File: config.mk
export PLATFORM = ihp-sg13g2
export DESIGN_NAME = carry_bypass_adder
export DESIGN_NICKNAME = d
export VERILOG_FILES = /design/src/rtl/carry_bypass_adder.sv
export SDC_FILE = /design/constraint.sdc
export NUM_CORES = 1
export LEC_CHECK = 0
export BUFFER_PORTS_ARGS = -buffer_cell sg13g2_buf_2
export CAP_MARGIN = 10
export CORE_AREA = 22 22 85 88
export CTS_CLUSTER_SIZE = 4
export DETAILED_ROUTE_END_ITERATION = 10
export DIE_AREA = 0 0 107 110
export PLACE_DENSITY = 0.47
export SYNTH_ARGS = -nofsm -noshare
export SYNTH_HDL_FRONTEND = slang
export SYNTH_SLANG_ARGS = --single-unit
File: constraint.sdc
create_clock -name clk -period 0.8 [get_ports clk]
set_input_delay 0.08 -clock clk [delete_from_list [all_inputs] [get_ports clk]]
set_output_delay 0.08 -clock clk [all_outputs]
set_load 0.02 [all_outputs]
File: src/rtl/carry_bypass_adder.sv
// carry_bypass_adder
//   Registered WIDTH-bit carry-bypass (carry-skip) adder with one cycle of
//   latency. Operands are split into BLOCK-bit ripple groups. When every bit
//   of a group propagates, the group's carry-in is forwarded straight to its
//   carry-out. Functionally the result is identical to a plain ripple add.
//
// Ports
//   clk        single clock, rising edge
//   rst        synchronous active-high reset, overrides in_valid
//   A, B       WIDTH-bit unsigned operands
//   cin        carry-in
//   in_valid   qualifies A/B/cin this cycle
//   S          registered sum, holds while in_valid=0
//   Cout       registered carry-out, holds while in_valid=0
//   out_valid  high the cycle after an accepted in_valid
//   ovf        (only when CBA_OVERFLOW_EN is defined) registered two's-complement
//              overflow, carry into MSB xor carry out of MSB
//
// Optional feature macro: CBA_OVERFLOW_EN

module carry_bypass_adder #(
    parameter int WIDTH = 4,
    parameter int BLOCK = 4
) (
    input  logic             clk,
    input  logic             rst,
    input  logic [WIDTH-1:0] A,
    input  logic [WIDTH-1:0] B,
    input  logic             cin,
    input  logic             in_valid,
    output logic [WIDTH-1:0] S,
    output logic             Cout,
    output logic             out_valid
`ifdef CBA_OVERFLOW_EN
    ,
    output logic             ovf
`endif
);

    logic [WIDTH-1:0] p;
    logic [WIDTH-1:0] g;
    logic [WIDTH-1:0] c;        // carry into each bit
    logic [WIDTH-1:0] sum_next;
    logic             cout_next;
    logic             carry;
    logic             grp_cin;
    logic             grp_p;

    // Walk the bits in order. At each group start the running carry is
    // captured as the group carry-in; at each group end the ripple carry is
    // replaced by that carry-in whenever the whole group propagates. The last
    // group may be narrower than BLOCK.
    always_comb begin
        p         = A ^ B;
        g         = A & B;
        c         = '0;
        carry     = cin;
        grp_cin   = cin;
        grp_p     = 1'b1;
        for (int i = 0; i < WIDTH; i++) begin
            if ((i % BLOCK) == 0) begin
                grp_cin = carry;
                grp_p   = 1'b1;
            end
            c[i]  = carry;
            grp_p = grp_p & p[i];
            carry = g[i] | (p[i] & carry);
            if (((i % BLOCK) == (BLOCK - 1)) || (i == (WIDTH - 1))) begin
                carry = grp_p ? grp_cin : carry;
            end
        end
        sum_next  = p ^ c;
        cout_next = carry;
    end

`ifdef CBA_OVERFLOW_EN
    logic ovf_next;
    assign ovf_next = c[WIDTH-1] ^ cout_next;
`endif

    always_ff @(posedge clk) begin
        if (rst) begin
            S         <= '0;
            Cout      <= 1'b0;
            out_valid <= 1'b0;
`ifdef CBA_OVERFLOW_EN
            ovf       <= 1'b0;
`endif
        end else begin
            out_valid <= in_valid;
            if (in_valid) begin
                S    <= sum_next;
                Cout <= cout_next;
`ifdef CBA_OVERFLOW_EN
                ovf  <= ovf_next;
`endif
            end
        end
    end

endmodule

==> impl_metrics.ini, run 1 <==
[yosys]
synthTopCellsByArea = dfrbpq_1 36%, xnor2_1 8.9%, nor2_1 6.2%
avgSynthCellArea_um2 = 14.6
yosysSeqAreaShare = 0.360
yosys.area.top_type = dfrbpq_1
ys_types = 25
ys_top_cells_by_count = 7 x nor2_1, 6 x dfrbpq_1, 5 x xnor2_1, 4 x nand3_1, 4 x o21ai_1
synthesis.area_um2 = 816
ys_warn_count = 1
synth_ff_type = dfrbpq_1
synth_top_area_share = 0.360
ys_ff_latch = 6
synth.most_common_cell = nor2_1
postSynthCellCount = 56

[placed_design]
hpwl_um = 1460
routabilityCongestion = 0.483
dp.cells = 80
dpl_cell_area_um2 = 1010
pre_cts_ws_ps = 52.3
port_buffers = 17

[detailed_routing]
drc_errors = 0
wl_metal3_um = 865
wl_um = 1660
drt-metal2-wl_um = 774
dr.first_iter.drc_count = 21
dr.pass1.iters = 4
avgRoutedWirePerCell_um = 20.0
wl_metal4_um = 20
vias = 418
detail-route-antenna-nets = 0
via_per_inst = 5.04

[clock_network]
h-tree-depth = 1
cts_tree = done
cts_sinks = 6
root_buffer = buf_2
postCtsHoldBufs = 0
clockBufferDepth = 2
numCtsBuffers = 3
ctsResizeCount = 0
cts_setup_buffers = 0
clock_latency_ps = 140
clk_pin_slew_ps = 40

[power]
p_comb_frac = 0.213
p_per_area_nw_per_um2 = 707
seqPwrFrac = 0.601
power_mw = 0.736
p_sw_frac = 0.212
leakage_nw = 189
p_clk_frac = 0.186
ir_worst_vdd_mv = 1.85
p_int_mw = 0.580
p_sw_mw = 0.156

[critical_path]
reg2reg_from = S[3]
reg2reg_to = S[3]
path_max_fanout = 4
reg2reg_slack_ps = 220
endpoint_kind = register
cp.required_ps = 810
arrival_ps = 610
worst-setup-path-type = input port to register
reg2reg_depth = 4
startpoint_type = input port

[sta]
setup_slack_ps = 204
rsz0062_at_grt = no
worst_slew_pin_slew_ps = 145
setup_viol = 0
drv_fanout = 0
maxSlewHeadroom = 0.942
period_share = 0.745
clock_skew_ps = 0
drv_slew = 0
fmax_mhz = 1680
hold_violations = 0
whs_ps = 108
finalSetupTns_ps = 0
post-route-min-period_ps = 596

[final_layout]
stdcell_count = 83
final_area_um2 = 1040
fin_util = 0.258
diodes = 0
area_growth_pct = 27.6
seq_area_um2 = 294
nets = 97
drive_above_1_share = 0.313
fillCellCount = 297
multi_input_area_um2 = 484

[grt]
grt_use_total = 0.0217
grt_pass1_vias = 484
grt_overflow = 0
grt_max_degree = 9
grt_pass1_wl_um = 2790
antenna_found_initial = 0

[worst_hold_path]
hp-start = rst
holdCritPathClass = input port to register
whs_path_depth = 2
worstHoldEndpoint = S[0]

[floorplanning]
fp.dieW_um = 107
pin_count = 18
die_height_um = 110
fp-row-count = 17
start_util = 0.202
nWellTaps = 0
core-area_um2 = 4040
dieArea_um2 = 11800

[status]
outcome = finished clean

[run]
cap_violations = 0
==> layer usage <==
layer   share of wire  vias up  global-route usage
Metal5              0        -                   0
Metal2           0.47      168              0.0498
Metal3           0.52        2              0.0382
Metal1              -      248                   -
Metal4          0.012        0                   0
==> power by group through the flow <==
stage	Sequential, mW	Clock [mW]	Combinational [mW]
floorplan	0.460	0	0.0800
global placement	0.446	0	0.157
detailed placement	0.446	0	0.159
CTS	0.442	0.140	0.159
global route	0.443	0.157	0.177
finish	0.442	0.137	0.157
==> cell type report <==
type / count / share of cell area
Inverter: 3 / 0.0157
Timing Repair Buffer: 20 / 0.169
Clock buffer: 3 / 0.0261
Multi-Input combinational cell: 45 / 0.465
Sequential cell: 6 / 0.282
Tie cell: 6 / 0.0418
==> sequential cells by signal (all words and copies together), names as in the netlist <==
signal     cells
S              4
out_valid      1
Cout           1
==> critical path, stage by stage <==
cell,delay [ps]
buf_2,70
a21o_2,160
a21oi_2,110
nor4_2,70
nor4_2,130
==> cells in the final DEF (no fill, tap or decap) <==
| master | count |
|---|---|
| or2_2 | 1 |
| nor2_1 | 7 |
| dfrbpq_1 | 6 |
| or2_1 | 2 |
| and2_2 | 1 |
| and3_1 | 1 |
| o21ai_1 | 4 |
| a221oi_1 | 1 |
| xnor2_1 | 5 |
| and4_1 | 1 |
| nor3_1 | 1 |
| nand2_1 | 2 |
| tiehi | 6 |
| nand4_1 | 1 |
| inv_1 | 3 |
| nor2b_1 | 3 |
| a21oi_1 | 3 |
| nand3_1 | 4 |
| a21o_2 | 1 |
| a21oi_2 | 1 |
| buf_2 | 20 |
| and2_1 | 1 |
| a22oi_1 | 1 |
| buf_1 | 3 |
| a21o_1 | 2 |
| nor4_2 | 2 |
==> worst max path at each step <==
stage | from | endpoint | slack (ps) | depth (start not counted)
after floorplan | cin | S[3] | 160 | 4
after global placement | cin | S[3] | 60 | 5
after detailed placement | cin | S[3] | 50 | 5
after CTS | cin | S[3] | 200 | 5
after global routing | S[3] | S[3] | 150 | 4
final | cin | S[3] | 200 | 5
==> kinds of logic after synthesis <==
family	share of synthesized area
AO/OA/AOI/OAI	0.176
XOR/XNOR	0.0889
flip-flops	0.360
AND/OR/NAND/NOR	0.329
buffers and inverters	0.0378
other	0.00889
Power figures use the tool's default switching activity.
==> run 2: changes to the inputs <==
--- a/config.mk
+++ b/config.mk
@@ -5,13 +5,14 @@
 export SDC_FILE = /design/constraint.sdc
 export NUM_CORES = 1
 export LEC_CHECK = 0
+export ABC_AREA = 1
 export BUFFER_PORTS_ARGS = -buffer_cell sg13g2_buf_2
 export CAP_MARGIN = 10
 export CORE_AREA = 22 22 85 88
 export CTS_CLUSTER_SIZE = 4
 export DETAILED_ROUTE_END_ITERATION = 10
 export DIE_AREA = 0 0 107 110
-export PLACE_DENSITY = 0.47
+export PLACE_DENSITY = 0.41
 export SYNTH_ARGS = -nofsm -noshare
 export SYNTH_HDL_FRONTEND = slang
 export SYNTH_SLANG_ARGS = --single-unit
==> impl_metrics.ini, run 2 <==
[placed_design]
hpwl_um = 1240
dp.cells = 67
routabilityCongestion = 0.467
port_buffers = 17
pre_cts_ws_ps = 30.0
dpl_cell_area_um2 = 856

[sta]
post-route-min-period_ps = 612
maxSlewHeadroom = 0.946
finalSetupTns_ps = 0
setup_viol = 0
period_share = 0.765
setup_slack_ps = 188
hold_violations = 0
drv_fanout = 0
drv_slew = 0
clock_skew_ps = 0
rsz0062_at_grt = no
worst_slew_pin_slew_ps = 136
fmax_mhz = 1630

[grt]
grt_use_total = 0.0178
grt_pass1_wl_um = 2150
antenna_found_initial = 0
grt_max_degree = 7
grt_overflow = 0
grt_pass1_vias = 360

[final_layout]
fin_util = 0.219
layout_common_cells = 20 x buf_2, 6 x dfrbpq_1, 6 x tiehi, 6 x o21ai_1
final_area_um2 = 884
reg.largest.list = S: 4 flops, Cout: 1 flops, out_valid: 1 flops
final_common_cell = buf_2
nets = 84
stdcell_count = 70
fillCellCount = 306
diodes = 0
drive_above_1_share = 0.386
regMostFlops = S
area_growth_pct = 35.7
largest_register_ff_count = 4

[clock_network]
cts_setup_buffers = 0
ctsResizeCount = 0
clk_pin_slew_ps = 40
numCtsBuffers = 3
h-tree-depth = 1
postCtsHoldBufs = 0
clock_latency_ps = 140
cts_sinks = 6
clockBufferDepth = 2
cts_tree = done
root_buffer = buf_2

[critical_path]
arrival_ps = 640
reg2reg_to = S[3]
reg2reg_depth = 2
crit_slowest_cell = o21ai_1
path_cells = buf_2 -> nor2_2 -> o21ai_1 -> nand2_1 -> nand2_2 -> nand2_2 -> nand2_2 -> nand2_2 -> nand2_2 -> a21oi_2
critPathMaxStageDelay_ps = 100
reg2reg_from = S[3]
path_max_fanout = 2
worst-setup-path-type = input port to register
cpMostUsedCell = nand2_2
cp.required_ps = 830
reg2reg_slack_ps = 360
startpoint_type = input port
endpoint_kind = register

[detailed_routing]
vias = 336
wl_um = 1410
dr.pass1.iters = 4
avgRoutedWirePerCell_um = 20.2
via_per_inst = 4.80
dr.first_iter.drc_count = 20
detail-route-antenna-nets = 0
drc_errors = 0

[run]
cap_violations = 0

[power]
ir_worst_vdd_mv = 8.93
p_sw_frac = 0.211
p_int_mw = 0.567
p_comb_frac = 0.191
p_per_area_nw_per_um2 = 813
p_sw_mw = 0.151
seqPwrFrac = 0.612
leakage_nw = 198
p_clk_frac = 0.198

[yosys]
synth_ff_type = dfrbpq_1
yosys.area.top_type = dfrbpq_1
postSynthCellCount = 43
ys_types = 15
synthTopCellsByArea = dfrbpq_1 45%, nand2_2 8.4%, o21ai_1 8.4%
synthesis.area_um2 = 651
ys_ff_latch = 6
avgSynthCellArea_um2 = 15.1
ys_top_cells_by_count = 6 x dfrbpq_1, 6 x o21ai_1, 5 x a21oi_1, 5 x nand2_2
yosysSeqAreaShare = 0.451
synth_top_area_share = 0.451
ys_warn_count = 1

[worst_hold_path]
worstHoldEndpoint = out_valid
holdCritPathClass = input port to register
whs_path_depth = 2
hp-start = rst

[floorplanning]
fp.dieW_um = 107
dieArea_um2 = 11800
die_height_um = 110
nWellTaps = 0
fp-row-count = 17
core-area_um2 = 4040
start_util = 0.161
pin_count = 18

[status]
outcome = finished clean
## run 2: cell types whose count changed after synthesis, sizes merged, moves of 2 or more
cell	previous run	this run
a21o	3	0
a21oi	4	6
and2	2	0
nand2	2	9
nand3	4	1
nor2	7	2
nor2b	3	1
nor4	2	0
o21ai	4	6
or2	3	0
xnor2	5	3
xor2	0	3
## run 2: cell families (layout without fill, tap and decap cells)
family          after synthesis  in the layout  synth area share
compound gates               12             12             0.175
xor+xnor                      6              6             0.134
flops                         6              6             0.451
simple gates                 13             13             0.184
other cells                   1              6            0.0111
buf+inv                       5             27            0.0446
## run 2: critical path, delay by kind of cell
kind / cells / cell delay [ps]
AND/OR/NAND/NOR: 7 / 350
AO/OA/AOI/OAI: 2 / 150
buffers and inverters: 1 / 60
## run 2: worst max path at each step
stage	start	to	depth (start not counted)
6_report	A[0]	S[3]	10
5_1_grt	A[0]	S[3]	10
4_1_cts	A[0]	S[3]	10
3_5_place_dp	A[0]	S[3]	10
3_3_place_gp	cin	S[3]	10
2_1_floorplan	cin	S[3]	9
## run 2: cell type report
cell class                 instances  area (um2)  area share
clock buffer                       3        27.2      0.0308
tie                                6        43.5      0.0493
sequential                         6         294       0.333
multi-input combinational         31         321       0.363
timing repair buffer              20         176       0.199
inverter                           4        21.8      0.0246
## run 2: per-stage QoR
stage | hold slack, ps | power [mW]
after global placement | 206 | 0.581
after floorplan | 136 | 0.525
final | 54.5 | 0.718
after global routing | 45.7 | 0.750
after detailed placement | 208 | 0.583
after CTS | 50.8 | 0.725
## run 2: power by group through the flow
stage	Combinational, mW	Clock, mW	Sequential [mW]
2_1_floorplan	0.0678	0	0.457
3_3_place_gp	0.137	0	0.444
3_5_place_dp	0.139	0	0.444
4_1_cts	0.140	0.146	0.439
5_1_grt	0.153	0.156	0.441
6_report	0.137	0.142	0.439
## run 2: metal layers
metal / vias up / global-route usage / wire length [um]
Metal5: - / 0 / 0
Metal2: 142 / 0.0437 / 735
Metal4: 0 / 0 / 13
Metal1: 190 / - / -
Metal3: 4 / 0.0290 / 664
